### src/rtl/mem_access_unit.sv
// mem_access_unit
//   Byte-serial load/store engine between the control FSM and a byte-wide
//   RAM port. Takes one byte/half/word request at a time, moves it little-
//   endian one byte per clock, then returns sign/zero-extended load data
//   with a single-cycle response pulse.
// Ports
//   clk, rst_n             clock, asynchronous active-low reset
//   req_valid / req_ready  request handshake (ready only while idle)
//   req_write              1 store, 0 load
//   req_width              0 byte, 1 half, 2 word, 3 reserved (error)
//   req_unsigned           zero-extend loads (LBU/LHU)
//   req_addr, req_wdata    first byte address, store data (low bytes)
//   resp_valid/resp_err    completion pulse and its error qualifier
//   resp_rdata             extended load data, 0 for stores/errors; held
//   busy                   inverse of req_ready
//   mem_addr/mem_we/
//   mem_wdata/mem_rdata    byte RAM port (read data combinational on addr)
module mem_access_unit #(
  parameter int unsigned ADDR_W           = 32,
  parameter bit          ALLOW_MISALIGNED = 1'b1
) (
  input  logic              clk,
  input  logic              rst_n,
  input  logic              req_valid,
  output logic              req_ready,
  input  logic              req_write,
  input  logic [1:0]        req_width,
  input  logic              req_unsigned,
  input  logic [ADDR_W-1:0] req_addr,
  input  logic [31:0]       req_wdata,
  output logic              resp_valid,
  output logic              resp_err,
  output logic [31:0]       resp_rdata,
  output logic              busy,
  output logic [ADDR_W-1:0] mem_addr,
  output logic              mem_we,
  output logic [7:0]        mem_wdata,
  input  logic [7:0]        mem_rdata
);

  typedef enum logic [1:0] {
    IDLE   = 2'd0,
    ACCESS = 2'd1,
    DONE   = 2'd2
  } state_t;

  state_t              state_q, state_d;
  logic [1:0]          byte_cnt_q, byte_cnt_d;
  logic                write_q, write_d;
  logic [1:0]          width_q, width_d;
  logic                uns_q, uns_d;
  logic [ADDR_W-1:0]   addr_q, addr_d;
  logic [31:0]         wdata_q, wdata_d;
  logic [31:0]         rbuf_q, rbuf_d;
  logic                resp_valid_q, resp_valid_d;
  logic                resp_err_q, resp_err_d;
  logic [31:0]         resp_rdata_q, resp_rdata_d;

  logic                req_err;
  logic [1:0]          last_idx;
  logic [31:0]         load_word;

  // Reserved width always fails; alignment only matters when disallowed.
  always_comb begin
    req_err = (req_width == 2'd3) ||
              (!ALLOW_MISALIGNED &&
               ((req_width == 2'd1 && req_addr[0]) ||
                (req_width == 2'd2 && req_addr[1:0] != 2'b00)));
  end

  always_comb begin
    unique case (width_q)
      2'd0:    last_idx = 2'd0;
      2'd1:    last_idx = 2'd1;
      default: last_idx = 2'd3;
    endcase
  end

  always_comb begin
    state_d      = state_q;
    byte_cnt_d   = byte_cnt_q;
    write_d      = write_q;
    width_d      = width_q;
    uns_d        = uns_q;
    addr_d       = addr_q;
    wdata_d      = wdata_q;
    rbuf_d       = rbuf_q;
    resp_valid_d = 1'b0;
    resp_err_d   = 1'b0;
    resp_rdata_d = resp_rdata_q;
    load_word    = '0;

    unique case (state_q)
      IDLE: begin
        if (req_valid) begin
          write_d    = req_write;
          width_d    = req_width;
          uns_d      = req_unsigned;
          addr_d     = req_addr;
          wdata_d    = req_wdata;
          byte_cnt_d = '0;
          rbuf_d     = '0;
          if (req_err) begin
            state_d      = DONE;
            resp_valid_d = 1'b1;
            resp_err_d   = 1'b1;
            resp_rdata_d = '0;
          end else begin
            state_d = ACCESS;
          end
        end
      end

      ACCESS: begin
        if (!write_q) begin
          rbuf_d[{byte_cnt_q, 3'b000} +: 8] = mem_rdata;
        end
        if (byte_cnt_q == last_idx) begin
          // Response is registered on the same edge that captures the last
          // byte, so extension works on the updated buffer, not rbuf_q.
          unique case (width_q)
            2'd0:    load_word = {{24{~uns_q & rbuf_d[7]}},  rbuf_d[7:0]};
            2'd1:    load_word = {{16{~uns_q & rbuf_d[15]}}, rbuf_d[15:0]};
            default: load_word = rbuf_d;
          endcase
          state_d      = DONE;
          byte_cnt_d   = '0;
          resp_valid_d = 1'b1;
          resp_rdata_d = write_q ? '0 : load_word;
        end else begin
          byte_cnt_d = byte_cnt_q + 2'd1;
        end
      end

      DONE: begin
        state_d = IDLE;
      end

      default: begin
        state_d = IDLE;
      end
    endcase
  end

  always_ff @(posedge clk or negedge rst_n) begin
    if (!rst_n) begin
      state_q      <= IDLE;
      byte_cnt_q   <= '0;
      write_q      <= 1'b0;
      width_q      <= '0;
      uns_q        <= 1'b0;
      addr_q       <= '0;
      wdata_q      <= '0;
      rbuf_q       <= '0;
      resp_valid_q <= 1'b0;
      resp_err_q   <= 1'b0;
      resp_rdata_q <= '0;
    end else begin
      state_q      <= state_d;
      byte_cnt_q   <= byte_cnt_d;
      write_q      <= write_d;
      width_q      <= width_d;
      uns_q        <= uns_d;
      addr_q       <= addr_d;
      wdata_q      <= wdata_d;
      rbuf_q       <= rbuf_d;
      resp_valid_q <= resp_valid_d;
      resp_err_q   <= resp_err_d;
      resp_rdata_q <= resp_rdata_d;
    end
  end

  // RAM port decodes purely from registered state, so reset kills mem_we
  // asynchronously and nothing leaks outside ACCESS.
  always_comb begin
    mem_addr  = '0;
    mem_we    = 1'b0;
    mem_wdata = '0;
    if (state_q == ACCESS) begin
      mem_addr = addr_q + ADDR_W'(byte_cnt_q);
      mem_we   = write_q;
      if (write_q) begin
        mem_wdata = wdata_q[{byte_cnt_q, 3'b000} +: 8];
      end
    end
  end

  assign req_ready  = (state_q == IDLE);
  assign busy       = ~req_ready;
  assign resp_valid = resp_valid_q;
  assign resp_err   = resp_err_q;
  assign resp_rdata = resp_rdata_q;

endmodule

### config.mk
export PLATFORM = ihp-sg13g2
export DESIGN_NAME = mem_access_unit
export DESIGN_NICKNAME = d
export VERILOG_FILES = /design/src/rtl/mem_access_unit.sv
export SDC_FILE = /design/constraint.sdc
export NUM_CORES = 1
export LEC_CHECK = 0
export ABC_AREA = 1
export BUFFER_PORTS_ARGS = -buffer_cell sg13g2_buf_4
export CELL_PAD_IN_SITES_DETAIL_PLACEMENT = 2
export CELL_PAD_IN_SITES_GLOBAL_PLACEMENT = 2
export CORE_MARGIN = 24
export CORE_UTILIZATION = 36
export CTS_CLUSTER_SIZE = 8
export DETAILED_ROUTE_END_ITERATION = 8
export PLACE_DENSITY = 0.86
export RECOVER_POWER = 100
export SYNTH_ARGS = -nofsm -noshare
export SYNTH_HDL_FRONTEND = slang
export SYNTH_SLANG_ARGS = --single-unit
### constraint.sdc
create_clock -name clk -period 2.8 [get_ports clk]
set_input_delay 0.42 -clock clk [delete_from_list [all_inputs] [get_ports clk]]
set_output_delay 0.42 -clock clk [all_outputs]
set_load 0.02 [all_outputs]
==> results of run 1 <==
-- flip-flops by register name (all words and copies together), names as in the netlist --
name and flops:
uns_q 1, resp_valid 1, resp_rdata 32, byte_cnt_q 2, state_q 2, wdata_q 32
resp_err 1, rbuf_q 32, addr_q 32, write_q 1, width_q 2
-- cell families after synthesis --
kind of cell              synth area share (%)
and+or+nand+nor                           15.5
AOI/OAI and AO/OA                         14.3
DFF                                       56.2
buffers and inverters                     6.43
muxes                                     7.24
xor gates and xnor gates                 0.241
-- synthesized netlist by cell type, types with 3 or more instances --
cell and number:
nand2_2 4, nor2b_2 3, a22oi_1 16, mux2_1 48, nand2b_1 21, nand2_1 89
a21oi_1 45, nor2_1 65, buf_1 36, dfrbpq_1 138, inv_1 82, nor3_1 30
nand3_1 6, nand4_1 5, o21ai_1 124, nor3_2 3
-- stage by stage --
step / util (%) / hold WS [ps] / TNS [ps] / power (mW) / cells
3_3_place_gp: 44.8 / 276 / 0 / 6.33 / 920
3_5_place_dp: 44.8 / 279 / 0 / 6.43 / 920
2_1_floorplan: - / 266 / 0 / 5.36 / 727
6_report: 49.6 / 230 / -6.56 / 8.86 / 1015
5_1_grt: 49.6 / 205 / -1600 / 9.28 / 1015
4_1_cts: 50.3 / 204 / 0 / 8.94 / 1006
-- final cells by class --
class	count	area (µm²)
repair buffers	267	2700
inverters	84	468
multi-input cells	467	4560
clock inverters	10	54.4
flip-flops and latches	138	6770
clock buffers	49	1500
fillers	2052	16300
-- metal layers --
metal | GRT usage [%] | part of all wire (%) | routed length (µm) | up-vias
Metal5 | 0 | 0 | 0 | -
Metal1 | - | - | - | 3096
Metal2 | 21.5 | 54 | 18900 | 3015
Metal3 | 13.4 | 43 | 15200 | 117
Metal4 | 0.346 | 2.7 | 937 | 0
-- power by group through the flow --
stage          registers [mW]  logic (mW)  clock network (mW)
6_report                 4.00        2.41                2.45
5_1_grt                  4.07        2.64                2.57
4_1_cts                  4.00        2.48                2.46
3_5_place_dp             4.01        2.43                   0
3_3_place_gp             3.98        2.35                   0
2_1_floorplan            3.94        1.42                   0
-- critical path: stages, from the launching register on --
cell and delay [ps]:
dfrbpq_2 210, nor2_2 50, o21ai_1 110, nand4_1 110, buf_2 110, nor3_2 90, nand4_1 110, buf_2 120
nor3_2 120, buf_1 110, nand3_1 130, nor2b_2 110, nand2_2 80, nor2_2 90, nand2_2 90, inv_4 40
buf_1 80, nor2_2 40, nor3_2 90, buf_4 120
-- timing repair --
item                       in CTS  in global routing
setup endpoints to repair      19                 18
setup buffers                  27                 13
pin swaps                       8                 11
gates resized for setup         5                 22
hold buffers                    0                  0
cloned                          0                  0
-- worst paths after layout --
kind                                              end
max                                      mem_addr[23]
min                            addr_q[11]$_DFFE_PN0P_
max reg2reg                resp_rdata[30]$_DFFE_PN0P_
min reg2reg                 resp_rdata[5]$_DFFE_PN0P_
max in group asynchronous  resp_rdata[29]$_DFFE_PN0P_
min in group asynchronous     wdata_q[10]$_DFFE_PN0P_
==> reports/metrics.yaml, run 1 <==
via_per_inst: 6.14
fp.coreArea_um2: 32400
grt_usage_pct: 8.59
grt_pass1_wl_mm: 52.5
switching_share_pct: 28.5
grt-ovfl-total: 0
worst-r2r-setup-slack_ps: 730
tap_cells: 0
cp.required_ps: 2380
diodes: 0
synthCells: 727
grt_max_degree: 17
synth.distinct_cells: 24
maxSlewHeadroom_pct: 80.7
worst_pin_slew_ps: 483
synth_top_area_cell: "dfrbpq_1"
clock_path_buffers: 3
hold_depth: 3
synth-seq-cells: 138
h-tree-depth: 5
dr.pass1.iters: 4
dp_hpwl_mm: 24.8
cts_tree: "done"
r2r-start: "byte_cnt_q[0]$_DFFE_PN0P_"
pre_cts_ws_ps: 74.9
vias: 6228
drv_fanout: 1
clock_latency_ps: 370
final_common_cell: "buf_1"
synth.area.top_cells: "dfrbpq_1 (56%), o21ai_1 (9.4%), mux2_1 (7.2%)"
ys_warn_count: 1
design_area_um2: 16100
gp_congestion: 0.524
start_util_pct: 37.1
arrival_ps: 2380
drive_gt1_share_pct: 19.0
synth_fp_nets: 806
ys_dominant_reg_cell: "dfrbpq_1"
maxSlewViolCount: 0
crit_start: "addr_q[1]$_DFFE_PN0P_"
hp-class: "in -> reg"
routedWlPerCell_um: 34.5
crit_type: "reg -> out"
p_int_mw: 6.33
fin_skew_ps: 5.31
maxCapViolCount: 0
crit_path_end_kind: "primary output"
antenna_found_initial: 0
timing.fmax_mhz: 357
critPathLaunchType: "flip-flop"
drt-initial-drc-count: 292
placed_area_um2: 14500
area_growth_pct: 33.6
setup_violations: 2
wl_mm: 35.1
p_seq_share_pct: 45.2
avgSynthCellArea_um2: 16.5
power_density_nw_per_um2: 552
die-area_um2: 53200
status: "finished, violations left"
yosysSeqAreaShare_pct: 56.2
cts.sinks: 138
worstPathMaxFanout: 3
r2r_cells: 15
cts_buffers: 49
die_x_um: 231
numPortBuffers: 155
hold_viol: 0
final_cell_mix: "buf_1 (158), dfrbpq_1 (134), o21ai_1 (124)"
grt_pass1_vias: 6883
violations: "fanout limit, setup timing"
min_from: "req_addr[11]"
pwr-share-comb_pct: 27.2
p_leak_nw: 1120
cts_root_buf: "buf_8"
netlist_area_um2: 12000
cts.reportedPaths.clkPinSlew_ps: 30
die_y_um: 231
final_nets: 1086
std_cell_rows: 47
synth_top_area_share_pct: 56.2
fin_crit_sh_pct: 100
io_pins: 156
fin_crit_ps: 2800
rsz0062_at_grt: "true"
clockPowerShare_pct: 27.7
fin_ws_ps: -4.84
drc: 0
drtAntennaViolNets: 0
power.switching_mw: 2.52
peakVddDrop_v: 0.00672
Note: power is estimated with default switching activity, not from simulation.
==> inputs of run 2 (changes only) <==
--- a/config.mk
+++ b/config.mk
@@ -5,15 +5,14 @@
 export SDC_FILE = /design/constraint.sdc
 export NUM_CORES = 1
 export LEC_CHECK = 0
-export ABC_AREA = 1
 export BUFFER_PORTS_ARGS = -buffer_cell sg13g2_buf_4
 export CELL_PAD_IN_SITES_DETAIL_PLACEMENT = 2
 export CELL_PAD_IN_SITES_GLOBAL_PLACEMENT = 2
 export CORE_MARGIN = 24
-export CORE_UTILIZATION = 36
+export CORE_UTILIZATION = 37
 export CTS_CLUSTER_SIZE = 8
 export DETAILED_ROUTE_END_ITERATION = 8
-export PLACE_DENSITY = 0.86
+export PLACE_DENSITY = 0.85
 export RECOVER_POWER = 100
 export SYNTH_ARGS = -nofsm -noshare
 export SYNTH_HDL_FRONTEND = slang
==> constraint.sdc (replaced) <==
create_clock -name clk -period 2.94 [get_ports clk]
set_input_delay 0.441 -clock clk [delete_from_list [all_inputs] [get_ports clk]]
set_output_delay 0.441 -clock clk [all_outputs]
set_load 0.02 [all_outputs]
==> reports/metrics.yaml, run 2 <==
die_x_um: 228  # -1.4%
diodes: 0  # unchanged
power_mw: 8.47  # -4.3%
p_int_mw: 6.13  # -3.3%
clockPowerShare_pct: 26.8  # -0.9 points
postCtsHoldBufs: 0  # unchanged
worst-r2r-setup-slack_ps: 950  # +220 ps
cts_buffers: 49  # unchanged
use_metal3_pct: 12.1  # -1.3 points
yosysSeqAreaShare_pct: 53.4  # -2.8 points
fp.coreArea_um2: 31200  # -3.7%
timing.fmax_mhz: 416
pwr-share-comb_pct: 27.8  # +0.6 points
std_cell_rows: 46  # -2.1%
fin_skew_ps: 9.24  # +3.93 ps
grt_pass1_vias: 5946  # -14%
final_common_cell: "buf_1"
fin_crit_sh_pct: 81.7
grt_max_degree: 17  # unchanged
gp_congestion: 0.553  # +5.7%
violations: "fanout limit"
clock_latency_ps: 370  # about the same
drive_gt1_share_pct: 15.6  # -3.4 points
cts_root_buf: "buf_8"
fin_ws_ps: 539  # +544 ps
final_nets: 925  # -15%
cts.reportedPaths.clkPinSlew_ps: 20  # about the same
worst_pin_slew_ps: 821  # +337 ps
dr.pass1.iters: 4  # unchanged
io_pins: 156  # unchanged
hp-class: "in -> reg"
whs_ps: 260  # +29.7 ps
dp_hpwl_mm: 24.3  # -2.3%
grt-busiest-layer: "Metal2"
cts_tree: "done"
synth_top_area_cell: "dfrbpq_1"
synth-seq-cells: 130  # -5.8%
synthCells: 620  # -15%
stdcell_count: 846  # -17%
maxSlewViolCount: 0  # unchanged
cts.sinks: 130  # -5.8%
fin_crit_ps: 2400
synth.area.top_cells: "dfrbpq_1 (53%), mux2_1 (14%), o21ai_1 (4.3%)"
drv_fanout: 1  # unchanged
gr-usage-metal2_pct: 21.5  # -0.063 points
ys_dominant_reg_cell: "dfrbpq_1"
placed_area_um2: 14200  # -2.0%
rsz0062_at_grt: "false"
p_leak_nw: 1100  # -1.9%
grt-ovfl-total: 0  # unchanged
drc: 0  # unchanged
switching_share_pct: 27.7  # -0.80 points
synth.distinct_cells: 31  # +29%
crit_path_end_kind: "primary output"
hold_viol: 0  # unchanged
final_cell_mix: "buf_1 (147), dfrbpq_1 (130), mux2_1 (95)"
crit_type: "reg -> out"
power_density_nw_per_um2: 558  # +1.2%
clock_path_buffers: 3  # unchanged
critPathLaunchType: "flip-flop"
avgSynthCellArea_um2: 19.2  # +16%
cp.required_ps: 2500  # +120 ps
setup_violations: 0  # -2
tap_cells: 0  # unchanged
synth_common_cells: "dfrbpq_1 (130), mux2_1 (95), nand2_1 (64)"
status: "finished, violations left"
ctsResizeCount: 0  # -5
drt-initial-drc-count: 239  # -18%
start_util_pct: 38.2  # +1.1 points
via_per_inst: 6.39  # +4.2%
wl_mm: 31.7  # -9.7%
post_cts.repair.setup_buffers: 0  # -100%
design_area_um2: 15200  # -5.5%
die_y_um: 228  # -1.4%
worstPathMaxFanout: 8  # +5
antenna_found_initial: 0  # unchanged
final.setup.tns_ps: 0  # +6.56 ps
p_seq_share_pct: 45.3  # about the same
maxSlewHeadroom_pct: 67.3  # -13 points
vias: 5409  # -13%
ys_warn_count: 1  # unchanged
arrival_ps: 1960  # -420 ps
numPortBuffers: 155  # unchanged
drtAntennaViolNets: 0  # unchanged
h-tree-depth: 5  # unchanged
utilization_pct: 48.6  # -0.92 points
yosysMostFrequentCell: "dfrbpq_1"
power.switching_mw: 2.35  # -7.0%
die-area_um2: 51800  # -2.8%
routedWlPerCell_um: 37.4  # +8.4%
synth_fp_nets: 699  # -13%
use_metal4_pct: 0  # -0.35 points
place_inst: 795  # -14%
area_growth_pct: 27.3
peakVddDrop_v: 0.00523  # -22%
grt_usage_pct: 8.13  # -0.46 points
synth_top_area_share_pct: 53.4  # -2.8 points
netlist_area_um2: 11900  # -0.80%
pre_cts_ws_ps: 960  # +885 ps
maxCapViolCount: 0  # unchanged
grt_pass1_wl_mm: 47.1  # -10%
run 2: changes by cell type after synthesis, sizes merged, moves of 18 or more:
cell and delta:
a21oi -20, nand2 -29, nand3 +23, nor3 -27, inv -60, nor2 -33, nand2b -18, xor2 +19
mux2 +48, o21ai -67
run 2: power by group through the flow:
stage | combinational, mW | sequential, mW | clock [mW]
after global routing | 2.58 | 3.91 | 2.39
after global placement | 2.49 | 3.81 | 0
after detailed placement | 2.57 | 3.86 | 0
after CTS | 2.63 | 3.86 | 2.29
after floorplan | 1.63 | 3.78 | 0
final | 2.36 | 3.84 | 2.27
run 2: routing by layer:
layer | routed length, µm | share of wire (%) | vias up
Metal4 | 958 | 3.0 | 3
Metal5 | 28 | 0.088 | -
Metal3 | 13100 | 41 | 79
Metal1 | - | - | 2723
Metal2 | 17600 | 56 | 2604
run 2: critical path, stage by stage, from the launching register on:
cell and delay, ps:
dfrbpq_1 200, nand2_1 110, o21ai_1 310, nand3_1 470, or3_2 280, a21oi_1 80, buf_1 150
run 2: cells by family (layout without fill, tap and decap cells):
logic type	Yosys count	in the layout	share of synthesized area, %
and+or+nand+nor	189	189	13.9
DFF	130	130	53.4
muxes	104	104	17.2
AOI/OAI and AO/OA	98	98	7.69
buffers and inverters	75	301	4.88
xor gates and xnor gates	24	24	2.92
run 2: worst paths after layout:
check / from / to / cells past startpoint
worst max-delay path: addr_q[0]$_DFFE_PN0P_ / mem_addr[20] / 6
worst min-delay path: req_width[0] / resp_err$_DFF_PN0_ / 3
worst max register to register: state_q[0]$_DFFE_PN0P_ / resp_rdata[31]$_DFFE_PN0P_ / 8
worst min register to register: rbuf_q[4]$_DFFE_PN0P_ / rbuf_q[4]$_DFFE_PN0P_ / 2
max in group asynchronous: rst_n / resp_rdata[20]$_DFFE_PN0P_ / 4
min in group asynchronous: rst_n / resp_rdata[9]$_DFFE_PN0P_ / 1
run 2: layout make-up:
cell class / count / area (µm²)
Clock inverter: 2 / 10.9
Timing Repair Buffer: 226 / 2210
Sequential cell: 130 / 6370
Fill cell: 1932 / 16000
Multi-Input combinational cell: 415 / 4950
Inverter: 24 / 131
Clock buffer: 49 / 1500
==> inputs of run 3 (changes only) <==
--- a/config.mk
+++ b/config.mk
@@ -5,14 +5,15 @@
 export SDC_FILE = /design/constraint.sdc
 export NUM_CORES = 1
 export LEC_CHECK = 0
+export ABC_AREA = 1
 export BUFFER_PORTS_ARGS = -buffer_cell sg13g2_buf_4
 export CELL_PAD_IN_SITES_DETAIL_PLACEMENT = 2
 export CELL_PAD_IN_SITES_GLOBAL_PLACEMENT = 2
 export CORE_MARGIN = 24
-export CORE_UTILIZATION = 37
+export CORE_UTILIZATION = 32
 export CTS_CLUSTER_SIZE = 8
 export DETAILED_ROUTE_END_ITERATION = 8
-export PLACE_DENSITY = 0.85
+export PLACE_DENSITY = 0.81
 export RECOVER_POWER = 100
 export SYNTH_ARGS = -nofsm -noshare
 export SYNTH_HDL_FRONTEND = slang
==> constraint.sdc (replaced) <==
create_clock -name clk -period 2.1 [get_ports clk]
set_input_delay 0.315 -clock clk [delete_from_list [all_inputs] [get_ports clk]]
set_output_delay 0.315 -clock clk [all_outputs]
set_load 0.02 [all_outputs]
==> reports/metrics.yaml, run 3 (synthesis results as in run 1) <==
status: "finished, violations left"
violations: "fanout limit, setup timing"
place_inst: 941  # +18%
clock_path_buffers: 3  # unchanged
postCtsHoldBufs: 0  # unchanged
drc: 0  # unchanged
h-tree-depth: 5  # unchanged
final_common_cell: "buf_1"
antenna_found_initial: 0  # unchanged
grt_max_degree: 17  # unchanged
fp.coreArea_um2: 36600  # +17%
worst_pin_slew_ps: 255  # -566 ps
pre_cts_ws_ps: -108  # -1070 ps
crit_path_end_kind: "primary output"
maxCapViolCount: 0  # unchanged
maxSlewHeadroom_pct: 89.8  # +23 points
drive_gt1_share_pct: 22.7  # +7.1 points
vias: 5891  # +8.9%
area_growth_pct: 35.9
worst-r2r-setup-slack_ps: 410  # -540 ps
numPortBuffers: 155  # unchanged
power_density_nw_per_um2: 724  # +30%
setup_violations: 22  # +22
worstPathMaxFanout: 3  # -5
utilization_pct: 44.7  # -3.9 points
std_cell_rows: 50  # +8.7%
arrival_ps: 2240  # +280 ps
p_leak_nw: 1360  # +24%
critPathLaunchType: "flip-flop"
fin_crit_ps: 2560
cts_buffers: 49  # unchanged
fillCellCount: 2356  # +22%
final_nets: 1091  # +18%
crit_type: "reg -> out"
slowest_delay_ps: 200  # -270 ps
grt_pass1_vias: 6734  # +13%
tap_cells: 0  # unchanged
cts.sinks: 138  # +6.2%
crit_path_frequent_cell: "nand2_2"
grt-ovfl-total: 0  # unchanged
clock_latency_ps: 370  # about the same
drv_fanout: 1  # unchanged
maxSlewViolCount: 0  # unchanged
timing.fmax_mhz: 391
hp-class: "in -> reg"
stdcell_count: 1020  # +21%
rsz0062_at_grt: "true"
cp.required_ps: 1780  # -720 ps
drt-initial-drc-count: 233  # -2.5%
cts_tree: "done"
grt_usage_pct: 7.41  # -0.72 points
cp_slowest_cell: "dfrbpq_2"
power_mw: 11.8  # +40%
fin_skew_ps: 4.83  # -4.41 ps
cts_root_buf: "buf_8"
drtAntennaViolNets: 0  # unchanged
cts.reportedPaths.clkPinSlew_ps: 30  # about the same
via_per_inst: 5.78  # -9.7%
dp_hpwl_mm: 24.9  # +2.7%
fin_crit_sh_pct: 122
die_y_um: 242  # +6.3%
die_x_um: 242  # +6.3%
fin_ws_ps: -456  # -995 ps
die-area_um2: 58500  # +13%
gp_congestion: 0.557  # +0.60%
dr.pass1.iters: 4  # unchanged
start_util_pct: 32.9  # -5.3 points
crit_chain: "nand2_2 > o21ai_1 > nand4_1 > nor3_2 > nand4_1 > buf_2 > nor3_2 > nand3_1 > nor2b_2 > nand2_2 > nor2_2 > nand2_2 > inv_4 > nand3_1 > a21oi_2 > buf_8"
grt_pass1_wl_mm: 49.3  # +4.5%
hold_viol: 0  # unchanged
wl_mm: 32.6  # +3.1%
routedWlPerCell_um: 32.0  # -15%
final_cell_mix: "buf_1 (143), dfrbpq_1 (134), o21ai_1 (124)"
io_pins: 156  # unchanged
peakVddDrop_v: 0.00603  # +15%
diodes: 0  # unchanged
## run 3: cell count changes in the layout (fill, tap and decap cells not counted), moves of 19 or more
cell     delta
nor2_1     +19
nand2_1    +23
mux2_1     -47
inv_1      +61
nand3_1    -23
o21ai_1    +67
xor2_1     -19
buf_4      +41
a21oi_1    +19
## run 3: routing by layer
layer | global-route usage [%] | vias to the layer above | wire (µm)
Metal1 | - | 3107 | -
Metal2 | 18.1 | 2759 | 17600
Metal3 | 12.1 | 25 | 14800
Metal4 | 0.0447 | 0 | 154
Metal5 | 0 | - | 0
## run 3: final timing paths
kind | startpoint | end | cells after the start
worst max-delay path | byte_cnt_q[0]$_DFFE_PN0P_ | mem_addr[28] | 16
worst min-delay path | req_addr[5] | addr_q[5]$_DFFE_PN0P_ | 3
worst max register to register | state_q[1]$_DFFE_PN0P_ | resp_rdata[15]$_DFFE_PN0P_ | 10
worst min register to register | rbuf_q[17]$_DFFE_PN0P_ | rbuf_q[17]$_DFFE_PN0P_ | 2
max in group asynchronous | rst_n | resp_rdata[26]$_DFFE_PN0P_ | 4
min in group asynchronous | rst_n | wdata_q[12]$_DFFE_PN0P_ | 2
## run 3: per-stage QoR
stage	hold slack, ps	setup TNS [ps]	cell area (µm²)
5_1_grt	98.4	-11040	16300
4_1_cts	107	-6570	16600
6_report	124	-6430	16300
3_5_place_dp	279	-592	14700
3_3_place_gp	276	0	14700
2_1_floorplan	266	-81.1	12100
## run 3: area by class of cell
type,count,area (µm²),area share [%]
Timing Repair Buffer,272,2880,17.6
Clock buffer,49,1500,9.20
Multi-Input combinational cell,467,4660,28.5
Inverter,84,477,2.92
Clock inverter,10,54.4,0.333
Sequential cell,138,6770,41.4
## run 3: report_power, final
part / switching (mW) / internal (mW)
registers: 0.400 / 4.92
logic: 1.90 / 1.36
clock network: 0.982 / 2.27
## run 3: critical path, delay by kind of cell, from the launching register on
family	cells	cell delay [ps]
AO/OA/AOI/OAI	2	260
flip-flops	1	200
AND/OR/NAND/NOR	11	1150
buffers and inverters	3	250
## run 3: what timing repair did
| action | 4_1_cts | 5_1_grt |
|---|---|---|
| pin swaps | 12 | 15 |
| resized for setup | 29 | 14 |
| endpoints found under the setup margin | 21 | 24 |
| setup buffers | 24 | 12 |
